**src/rtl/led_bank_ctrl_pkg.sv**
```systemverilog
// Shared definitions for the LED bank controller: channel mode encodings and width helpers.
package led_bank_ctrl_pkg;

    localparam int MODE_W = 2;

    typedef enum logic [MODE_W-1:0] {
        LED_OFF   = 2'd0,
        LED_ON    = 2'd1,
        LED_BLINK = 2'd2,
        LED_PWM   = 2'd3
    } led_mode_e;

    // Index width that never collapses to zero bits for single-entry ranges.
    function automatic int idx_w(input int n);
        return (n > 1) ? $clog2(n) : 1;
    endfunction

endpackage

```
**src/rtl/led_prescaler.sv**
```systemverilog
// Free-running divider producing a single-cycle tick every TICK_DIV clocks.
module led_prescaler #(
    parameter int TICK_DIV = 50000
) (
    input  logic clk,
    input  logic rst_n,
    output logic tick
);

    localparam int CW = $clog2(TICK_DIV);
    localparam logic [CW-1:0] LAST = CW'(TICK_DIV - 1);

    logic [CW-1:0] cnt;

    always_ff @(posedge clk or negedge rst_n) begin
        if (!rst_n)
            cnt <= '0;
        else if (cnt == LAST)
            cnt <= '0;
        else
            cnt <= cnt + 1'b1;
    end

    assign tick = (cnt == LAST);

endmodule

```
**src/rtl/led_bank_ctrl.sv**
```systemverilog
// Per-channel LED mode controller (off/on/blink/PWM) with registered active-low outputs.
module led_bank_ctrl
    import led_bank_ctrl_pkg::*;
#(
    parameter int NUM_LEDS    = 4,
    parameter int TICK_DIV    = 50000,
    parameter int PWM_BITS    = 8,
    parameter int BLINK_TICKS = 250,
    localparam int CH_W       = idx_w(NUM_LEDS)
) (
    input  logic                clk,
    input  logic                rst_n,
    input  logic                wr_en,
    input  logic [CH_W-1:0]     wr_ch,
    input  logic [MODE_W-1:0]   wr_mode,
    input  logic [PWM_BITS-1:0] wr_duty,
    output logic                tick,
    output logic [NUM_LEDS-1:0] led_n
);

    localparam int BW = idx_w(BLINK_TICKS);
    localparam logic [BW-1:0] BLINK_LAST = BW'(BLINK_TICKS - 1);

    logic                               tick_i;
    logic                               wr_ok;
    logic [NUM_LEDS-1:0][MODE_W-1:0]    mode_q;
    logic [NUM_LEDS-1:0][PWM_BITS-1:0]  duty_q;
    logic [PWM_BITS-1:0]                pwm_cnt;
    logic [BW-1:0]                      blink_cnt;
    logic                               blink_ph;
    logic [NUM_LEDS-1:0]                lit;

    led_prescaler #(.TICK_DIV(TICK_DIV)) u_pre (
        .clk   (clk),
        .rst_n (rst_n),
        .tick  (tick_i)
    );

    assign tick  = tick_i;
    // Only matters for non-power-of-two builds where the index can exceed the bank.
    assign wr_ok = wr_en && (int'(wr_ch) < NUM_LEDS);

    always_ff @(posedge clk or negedge rst_n) begin
        if (!rst_n) begin
            mode_q <= '0;
            duty_q <= '0;
        end else if (wr_ok) begin
            mode_q[wr_ch] <= wr_mode;
            duty_q[wr_ch] <= wr_duty;
        end
    end

    always_ff @(posedge clk or negedge rst_n) begin
        if (!rst_n)
            pwm_cnt <= '0;
        else if (tick_i)
            pwm_cnt <= pwm_cnt + 1'b1;
    end

    // Single phase shared by every channel keeps all blinking LEDs in step.
    always_ff @(posedge clk or negedge rst_n) begin
        if (!rst_n) begin
            blink_cnt <= '0;
            blink_ph  <= 1'b0;
        end else if (tick_i) begin
            if (blink_cnt == BLINK_LAST) begin
                blink_cnt <= '0;
                blink_ph  <= ~blink_ph;
            end else begin
                blink_cnt <= blink_cnt + 1'b1;
            end
        end
    end

    for (genvar i = 0; i < NUM_LEDS; i++) begin : g_ch
        always_comb begin
            lit[i] = 1'b0;
            case (led_mode_e'(mode_q[i]))
                LED_OFF:   lit[i] = 1'b0;
                LED_ON:    lit[i] = 1'b1;
                LED_BLINK: lit[i] = blink_ph;
                LED_PWM:   lit[i] = (pwm_cnt < duty_q[i]);
                default:   lit[i] = 1'b0;
            endcase
        end
    end

    always_ff @(posedge clk or negedge rst_n) begin
        if (!rst_n)
            led_n <= '1;
        else
            led_n <= ~lit;
    end

endmodule

```
**config.mk**
```make
export PLATFORM = ihp-sg13g2
export DESIGN_NAME = led_bank_ctrl
export DESIGN_NICKNAME = d
export VERILOG_FILES = /design/src/rtl/led_bank_ctrl_pkg.sv /design/src/rtl/led_prescaler.sv /design/src/rtl/led_bank_ctrl.sv
export SDC_FILE = /design/constraint.sdc
export NUM_CORES = 1
export LEC_CHECK = 0
export BUFFER_PORTS_ARGS = -buffer_cell sg13g2_buf_2
export CAP_MARGIN = 20
export CORE_AREA = 18 18 124 147
export DETAILED_ROUTE_END_ITERATION = 8
export DIE_AREA = 0 0 142 165
export GPL_TIMING_DRIVEN = 0
export PLACE_DENSITY = 0.78
export RECOVER_POWER = 100
export SLEW_MARGIN = 20
export SYNTH_ARGS = -nofsm -noshare
export SYNTH_HDL_FRONTEND = slang
export SYNTH_SLANG_ARGS = --single-unit
```
**constraint.sdc**
```tcl
create_clock -name clk -period 1.3 [get_ports clk]
set_clock_uncertainty 0.2 [all_clocks]
set_input_delay 0.13 -clock clk [delete_from_list [all_inputs] [get_ports clk]]
set_output_delay 0.13 -clock clk [all_outputs]
set_load 0.1 [all_outputs]
```
==> results of run 1 <==
==> worst max-delay path by stage <==
| stage | end | slack (ns) |
|---|---|---|
| after detailed placement | pwm_cnt[3] | -0.29 |
| after global placement | pwm_cnt[7] | -0.24 |
| after CTS | tick | -0.18 |
| after floorplan | blink_cnt[3] | -0.40 |
| final | blink_cnt[7] | -0.20 |
| after global routing | tick | -0.28 |
==> critical path: stages (launching register included) <==
cell      delay, ns
dfrbpq_2       0.18
nor2b_2        0.09
nand4_1        0.14
buf_2          0.12
buf_1          0.07
or4_1          0.20
buf_4          0.10
nor4_2         0.11
o21ai_1        0.10
o21ai_1        0.05
==> through the flow <==
step | instance area, um^2 | TNS, ns
after global routing | 8240 | -4.87
after floorplan | 6660 | -1.81
after global placement | 6830 | -18.04
after detailed placement | 7000 | -6.14
final | 8240 | -3.11
after CTS | 8090 | -1.23
==> metal layers <==
metal   vias up  track usage (%)
Metal4        0            0.100
Metal2     1331             19.9
Metal3       54             9.91
Metal5        -                0
Metal1     1521                -
==> power groups by stage <==
stage / Sequential [mW] / Clock, mW / Combinational [mW]
detailed placement: 3.63 / 0 / 0.513
global route: 3.62 / 1.80 / 0.612
finish: 3.60 / 1.68 / 0.556
global placement: 3.62 / 0 / 0.483
CTS: 3.60 / 1.70 / 0.558
floorplan: 3.59 / 0 / 0.377
==> cell families after synthesis <==
group | share of synthesized area [%]
and+or+nand+nor | 15.3
DFF | 56.9
AOI/OAI and AO/OA | 9.36
buffers and inverters | 3.72
muxes | 9.03
xor gates and xnor gates | 5.69
==> flip-flops by register name, indices dropped and copies added (netlist names) <==
name       flops
blink_cnt      8
blink_ph       1
duty_q        32
led_n          4
mode_q         8
pwm_cnt        8
u_pre.cnt     16
==> area by class of cell <==
class,instances,share of cell area (%)
inverters,32,2.16
repair buffers,94,12.5
plain buffers,8,0.837
multi-input cells,235,32.5
clock inverters,3,0.198
clock buffers,29,5.81
flip-flops and latches,77,46.0
==> synthesized netlist by cell type (2+ instances only) <==
| master | count | area, um^2 |
|---|---|---|
| dfrbpq_1 | 77 | 3770 |
| o21ai_1 | 38 | 345 |
| mux2_1 | 33 | 599 |
| inv_1 | 32 | 174 |
| nand2_1 | 24 | 174 |
| nand3_1 | 21 | 191 |
| nor2_1 | 19 | 138 |
| xnor2_1 | 19 | 276 |
| nand2b_1 | 13 | 118 |
| buf_1 | 10 | 72.6 |
| a21oi_1 | 9 | 81.6 |
| nor2b_1 | 9 | 81.6 |
| nand4_1 | 8 | 87.1 |
| nor3_1 | 8 | 72.6 |
| a221oi_1 | 7 | 102 |
| xor2_1 | 7 | 102 |
| a22oi_1 | 5 | 54.2 |
| a21o_1 | 3 | 38.1 |
| and2_1 | 3 | 27.2 |
| nor3_2 | 2 | 32.7 |
| nor4_1 | 2 | 21.8 |
==> timing repair <==
action,4_1_cts,5_1_grt
hold endpoints to repair,41,0
pin swaps,14,18
hold buffers,19,0
cloned,0,0
resized for setup,27,22
setup endpoints to repair,27,30
setup buffers,24,15
==> cell usage in the layout (no fill, tap or decap), types with 3 or more instances in the layout <==
master / n
dfrbpq_1: 65
buf_1: 61
o21ai_1: 38
inv_1: 33
mux2_1: 33
buf_2: 23
buf_8: 23
nand2_1: 22
nand3_1: 21
xnor2_1: 19
dlygate4sd3_1: 19
nor2_1: 18
nand2b_1: 13
dfrbpq_2: 12
a21oi_1: 8
nand4_1: 8
a221oi_1: 7
xor2_1: 7
nor2b_1: 6
nor3_1: 6
a22oi_1: 5
nor3_2: 4
buf_4: 4
a21o_1: 3
nor2b_2: 3
and2_1: 3
==> flow_summary.ini, run 1 <==
[worst_hold_path]
min_path_type = reg2reg
holdPathEnd = u_pre.cnt[0]
hold_start = u_pre.cnt[0]
hold_path_depth = 1

[critical_path]
cp-start-kind = register
cp_data_required_time_ns = 1.30
cp_max_fo = 7
cp-end-kind = register
r2r_cells = 9
critPathKind = reg2reg
crit_arrival_ns = 1.50
r2r_end = blink_cnt[7]
worst-r2r-setup-slack_ns = -0.20
startpoint = u_pre.cnt[6]
rr_startpoint = u_pre.cnt[6]

[die]
chipHeight_um = 165
ios = 20
dieArea_um2 = 23400
core-area_um2 = 13200
initial_core_util_pct = 50.3
nWellTaps = 0
die_w_um = 142
fp-row-count = 33

[global_route]
grt_use_total_pct = 7.17
grt_pass1_wl_um = 18600
antenna_found_initial = 0
grt_max_degree = 17
overflow = 0
grt_pass1_vias = 2891

[power]
p_per_area_nw_per_um2 = 709
p_sw_mw = 1.05
peakVddDrop_uv = 6280
comb_power_share_pct = 9.5
power_frac_seq_pct = 61.6
power.internal_mw = 4.79
p_leak_nw = 366
switching_share_pct = 18.0
clkPwrFrac_pct = 28.8
p_total_mw = 5.84

[detailed_routing]
wl_metal4_um = 345
drtAntennaViolNets = 0
drt_iter0_drc = 171
vias = 2906
wl_per_cell_um = 24.6
wl_metal2_um = 6970
firstDrtPassIters = 4
metal3_length_um = 4470
highest-signal-layer = Metal4
finalWirelength_um = 11800
vias_per_cell = 6.08
drcViolationCount = 0

[logic_synthesis]
synth_seq_cells = 77
synth_area_um2 = 6630
synth.avg_cell_area_um2 = 18.7
ys_types = 26
yosysWarnings = 1
synth_cells = 354
synth_nets = 369
synth_ff_type = dfrbpq_1
seq_area_frac_synth_pct = 56.9

[placed_design]
finalWeightedCongestion = 0.449
dp_hpwl_um = 8040
dp_slack_ns = -0.295
numPortBuffers = 19
placed_cells = 396

[finish]
syn_to_final_growth_pct = 24.3
multiInputGateArea_um2 = 2680
drive_gt1_share_pct = 16.5
diodes = 0
fill_cells = 649
final_util_pct = 62.6
seqCellArea_um2 = 3790
nets = 480
finalNonFillerCells = 478

[clock_network]
clk_pin_slew_worst_paths_ns = 0.03
clockBufferDepth = 2
clk_latency_ns = 0.33
numClockSinks = 77
cts_tree = done
cts-root-buf = buf_4
cts_buffers = 17
htreeDepth = 4

[run_status]
outcome = complete, but fails checks
violations = max-fanout violations, negative setup slack

[sta]
fin_crit_ns = 1.50
whs_ns = 0.0787
tightest_slew_ns = 0.286
hold_viol_final = 0
max_freq_ghz = 0.667
rsz0062_at_grt = yes
slew_viol_final = 0
finalSetupViolations = 28
period_share_pct = 115
drv_fanout = 1
relSlewSlack_pct = 88.6
timing.final.ws_setup_ns = -0.200

[flow_run]
cap_violations = 0
(Power assumes the default switching activity.)
==> inputs of run 2 (changes only) <==
ABC_CLOCK_PERIOD_IN_PS = 1300   (was unset)
PLACE_DENSITY = 0.73   (was 0.78)
==> run 2 against run 1 <==
  * The run still ends with max-fanout violations, negative setup slack unresolved
  * Largest cell class unchanged
  * Global-route usage rose by 0.21 points
  * Clock power about the same
  * Via count up 0.31%
  * Worst setup slack gained 0.0089 ns
  * Die area unchanged
  * Sequential share of layout area is 0.68 points lower
==> flow_summary.ini, run 2 (same netlist as run 1, synthesis figures left out) <==
[global_route]
grt_max_degree = 17
overflow = 0
grt_pass1_vias = 2949
grt_use_total_pct = 7.38
antenna_found_initial = 0
grt_pass1_wl_um = 18900

[critical_path]
cp-end-kind = register
cp_max_fo = 3
r2r_cells = 7
cp_data_required_time_ns = 1.32
critPathKind = reg2reg
crit_arrival_ns = 1.52
cp-start-kind = register

[die]
chipHeight_um = 165
core-area_um2 = 13200
fp-row-count = 33
initial_core_util_pct = 50.3
nWellTaps = 0
dieArea_um2 = 23400
ios = 20
die_w_um = 142

[power]
p_per_area_nw_per_um2 = 700
p_total_mw = 5.86
p_leak_nw = 366
peakVddDrop_uv = 5450

[clock_network]
clockBufferDepth = 2
cts_buffers = 17
clk_pin_slew_worst_paths_ns = 0.04
clk_latency_ns = 0.34
cts_tree = done
numClockSinks = 77
cts-root-buf = buf_4
htreeDepth = 4

[detailed_routing]
drtAntennaViolNets = 0
drcViolationCount = 0
finalWirelength_um = 12200
drt_iter0_drc = 170
vias_per_cell = 6.15
metal3_length_um = 4670
firstDrtPassIters = 4
wl_per_cell_um = 25.7
wl_metal2_um = 7160
vias = 2915
wl_metal4_um = 369
highest-signal-layer = Metal4

[run_status]
outcome = complete, but fails checks
violations = max-fanout violations, negative setup slack

[finish]
drive_gt1_share_pct = 20.5
syn_to_final_growth_pct = 26.3
layout_commonest_cell = dfrbpq_1
nets = 476
design_area_um2 = 8370
fill_cells = 634
reg_top3 = duty_q: 32 flops, u_pre.cnt: 16 flops
regMostFlops = duty_q
layout_common_cells = 63 x dfrbpq_1, 49 x buf_1, 38 x o21ai_1
diodes = 0
largest_register_ffs = 32

[sta]
timing.final.ws_setup_ns = -0.191
rsz0062_at_grt = yes
max_freq_ghz = 0.671
drv_fanout = 1
period_share_pct = 115
tightest_slew_ns = 0.316
slew_viol_final = 0
finalSetupViolations = 25
relSlewSlack_pct = 87.4
hold_viol_final = 0
fin_crit_ns = 1.49

[placed_design]
place_area_um2 = 6990
numPortBuffers = 19
dp_hpwl_um = 8170
finalWeightedCongestion = 0.452

[flow_run]
cap_violations = 0

[worst_hold_path]
min_path_type = in2async
-- run 2: cell count changes in the layout (fill, tap and decap cells not counted), sizes merged --
cell         delta
dlygate4sd2     -1
buf             -2
dlygate4sd3     -1
-- run 2: timing repair --
action,4_1_cts,5_1_grt
hold buffers,18,0
gates resized for setup,29,32
endpoints found under the setup margin,29,30
endpoints found under the hold margin,41,0
setup buffers,21,13
pin swaps,13,23
-- run 2: routing by layer --
layer / GRT usage [%] / vias up
Metal1: - / 1509
Metal4: 0.120 / 0
Metal2: 20.7 / 1333
Metal5: 0 / -
Metal3: 9.98 / 73
-- run 2: power breakdown --
group          switching (mW)  internal [mW]
Combinational           0.300          0.253
Clock                   0.666           1.04
Sequential              0.110           3.49
-- run 2: layout make-up --
class                   instances  area, um^2  share of cell area (%)
flip-flops and latches         77        3800                    45.4
multi-input cells             235        2700                    32.3
repair buffers                 89        1110                    13.3
clock buffers                  29         479                    5.72
inverters                      32         176                    2.10
plain buffers                   9        90.7                    1.08
clock inverters                 3        16.3                   0.195
-- run 2: final timing paths --
path | startpoint | endpoint | slack, ns
worst min register to register | u_pre.cnt[0] | u_pre.cnt[0] | 0.08
min in group clk | u_pre.cnt[0] | u_pre.cnt[0] | 0.08
worst max register to register | u_pre.cnt[6] | pwm_cnt[7] | -0.19
worst max-delay path | u_pre.cnt[6] | pwm_cnt[7] | -0.19
max in group asynchronous | rst_n | duty_q[11] | 0.26
worst min-delay path | rst_n | led_n[1] | 0.07
-- run 2: worst max-delay path: stages (launching register included) --
cell and delay, ns:
dfrbpq_2 0.19, nor2b_2 0.10, nand4_1 0.14, buf_4 0.12, nor3_2 0.13, and4_2 0.24, nand4_1 0.15, xnor2_1 0.12
-- run 2: metrics by stage --
step	std cells	setup TNS, ns	hold slack [ns]	worst slack [ns]	utilization (%)
CTS	462	-1.14	0.0773	-0.168	61.5
global route	474	-4.18	0.0936	-0.298	63.6
finish	474	-2.02	0.0712	-0.191	63.6
global placement	373	-19.36	0.0668	-0.261	51.8
detailed placement	395	-9.24	0.0719	-0.374	53.1
floorplan	354	-1.81	0.0256	-0.401	-
==> inputs of run 3 (changes only) <==
ABC_AREA = 1   (was unset)
BUFFER_PORTS_ARGS = -buffer_cell sg13g2_buf_4   (was -buffer_cell sg13g2_buf_2)
CORE_AREA = 18 18 122 146   (was 18 18 124 147)
DIE_AREA = 0 0 140 164   (was 0 0 142 165)
==> run 3 against run 2 <==
  * The flow still finishes with violations (max-fanout violations, negative setup slack)
  * First-iteration DRC count down 4.7%
  * Synthesized area down 2.5%
  * Final cell count up 5.9%
  * Clock-buffer cell count down 1
  * Cell area down 5.4%
  * Fmax down 2.3%
==> flow_summary.ini, run 3 <==
[run_status]
outcome = complete, but fails checks
violations = max-fanout violations, negative setup slack

[logic_synthesis]
synth.avg_cell_area_um2 = 16.4
synth_cells = 395
synth_area_um2 = 6460
yosysTopAreaCellShare_pct = 58.4
synth_ff_type = dfrbpq_1
synthXorXnorAreaFrac_pct = 3.59
synth.area.top_cells = dfrbpq_1 58%, o21ai_1 8.7%, nand2_1 7.2%
synth_nets = 410
yosysWarnings = 1
synth_compound_gate_area_share_pct = 15.1
synthMuxAreaShare_pct = 0
synth_seq_cells = 77
yosys.area_share.simple_pct = 16.7
synth_top_area_cell = dfrbpq_1
synth_most_common_cell = dfrbpq_1
ys_types = 23
synth_comb_area_leader = simple AND/OR/NAND/NOR gates
synthTopCellsByCount = 77 x dfrbpq_1, 64 x nand2_1, 62 x o21ai_1
seq_area_frac_synth_pct = 58.4

[sta]
tightest_slew_ns = 0.239
setup-tns-final_ns = -2.14
fin_crit_ns = 1.53
timing.final.ws_setup_ns = -0.226
hold_viol_final = 0
drv_fanout = 1
max_freq_ghz = 0.655
relSlewSlack_pct = 90.5
rsz0062_at_grt = yes
finalSetupViolations = 20
period_share_pct = 117
slew_viol_final = 0

[finish]
drive_gt1_share_pct = 16.1
fill_cells = 664
regMostFlops = duty_q
layout_common_cells = 69 x dfrbpq_1, 62 x o21ai_1, 61 x nand2_1
layout_commonest_cell = dfrbpq_1
largest_register_ffs = 32
diodes = 0
seqCellArea_um2 = 3790
nets = 505
multiInputGateArea_um2 = 2350
reg_top3 = duty_q: 32 flops, u_pre.cnt: 16 flops
syn_to_final_growth_pct = 22.6
final_util_pct = 61.3

[worst_hold_path]
min_path_type = reg2reg
hold_start = u_pre.cnt[2]
hold_path_depth = 1
holdPathEnd = u_pre.cnt[2]

[clock_network]
cts-root-buf = buf_4
htreeDepth = 4
numClockSinks = 77
clk_pin_slew_worst_paths_ns = 0.03
clk_latency_ns = 0.34
clockBufferDepth = 2
cts_buffers = 17
cts_tree = done

[critical_path]
cp-end-kind = register
path_buf_inv = 0
r2r_end = u_pre.cnt[15]
worst-r2r-setup-slack_ns = -0.23
crit_arrival_ns = 1.54
r2r_cells = 9
rr_startpoint = u_pre.cnt[0]
cp-start-kind = register
cp_data_required_time_ns = 1.32
critPathMaxStageDelay_ns = 0.19
critPathKind = reg2reg
crit_slowest_cell = dfrbpq_2
cp_max_fo = 4
crit_chain = nand2_2, nor3_2, nand4_1, nor3_2, nand3_1, nor3_2, nand2_2, nand2_2, nor2b_2
critPathTopFamily = simple AND/OR/NAND/NOR gates

[detailed_routing]
drt_iter0_drc = 162
drtAntennaViolNets = 0
highest-signal-layer = Metal4
vias = 3011
finalWirelength_um = 11700
wl_per_cell_um = 23.3
wl_metal4_um = 590
wl_metal2_um = 6380
firstDrtPassIters = 4
metal3_length_um = 4720
drcViolationCount = 0
vias_per_cell = 6.00

[global_route]
grt_max_degree = 17
grt_use_total_pct = 7.70
overflow = 0
grt_pass1_wl_um = 19700
grt_pass1_vias = 3096
antenna_found_initial = 0

[placed_design]
finalWeightedCongestion = 0.452
numPortBuffers = 19
dp_hpwl_um = 8280
dp_slack_ns = -0.549

[power]
power.internal_mw = 4.65
p_leak_nw = 364
p_sw_mw = 0.993
switching_share_pct = 17.6
peakVddDrop_uv = 7060
comb_power_share_pct = 7.7
p_per_area_nw_per_um2 = 713
power_frac_seq_pct = 62.8
clkPwrFrac_pct = 29.5

[die]
initial_core_util_pct = 50.0
dieArea_um2 = 23000
core-area_um2 = 12900
nWellTaps = 0
die_w_um = 140
ios = 20
chipHeight_um = 164
fp-row-count = 33

[flow_run]
cap_violations = 0
run 3: metrics by stage:
| step | hold slack [ns] | instances | area (um^2) | power (mW) |
|---|---|---|---|---|
| 2_1_floorplan | 0.0270 | 395 | 6490 | 3.81 |
| 3_5_place_dp | 0.0536 | 438 | 6940 | 3.99 |
| 5_1_grt | 0.101 | 502 | 7920 | 5.85 |
| 4_1_cts | 0.0744 | 504 | 7880 | 5.69 |
| 6_report | 0.0863 | 502 | 7920 | 5.65 |
| 3_3_place_gp | 0.0511 | 414 | 6760 | 3.95 |
run 3: repair_timing:
action | CTS | global route
endpoints found under the setup margin | 27 | 34
setup buffers | 21 | 6
endpoints found under the hold margin | 40 | 0
hold buffers | 15 | 0
resized for setup | 16 | 19
pin swaps | 10 | 12
run 3: cell type report:
type	instances	area share, %
flip-flops and latches	77	47.8
repair buffers	76	11.0
plain buffers	11	1.08
clock buffers	28	5.96
inverters	59	4.31
multi-input cells	248	29.6
clock inverters	3	0.206
run 3: how the worst max path moves through the flow:
stage	start	end	slack [ns]	depth (start not counted)
after floorplan	u_pre.cnt[1]	u_pre.cnt[15]	-0.28	9
after global placement	u_pre.cnt[1]	u_pre.cnt[15]	-0.49	9
after detailed placement	u_pre.cnt[1]	u_pre.cnt[15]	-0.55	9
after CTS	u_pre.cnt[0]	u_pre.cnt[15]	-0.26	9
after global routing	u_pre.cnt[8]	tick	-0.32	6
final	u_pre.cnt[0]	u_pre.cnt[15]	-0.23	9
run 3: routing by layer:
layer / vias up / global-route usage [%]
Metal5: - / 0
Metal4: 0 / 0
Metal3: 100 / 10.9
Metal2: 1342 / 21.3
Metal1: 1569 / -
run 3: power groups by stage:
stage                     registers, mW  logic, mW  clock network (mW)
after floorplan                    3.55      0.264                   0
after global placement             3.57      0.382                   0
after detailed placement           3.58      0.409                   0
after CTS                          3.55      0.443                1.70
after global routing               3.56      0.487                1.80
final                              3.55      0.437                1.66
run 3: logic make-up after synthesis:
logic type / after synthesis
AND/OR/NAND/NOR: 129
XOR/XNOR: 16
buffers and inverters: 70
flip-flops: 77
AO/OA/AOI/OAI: 103
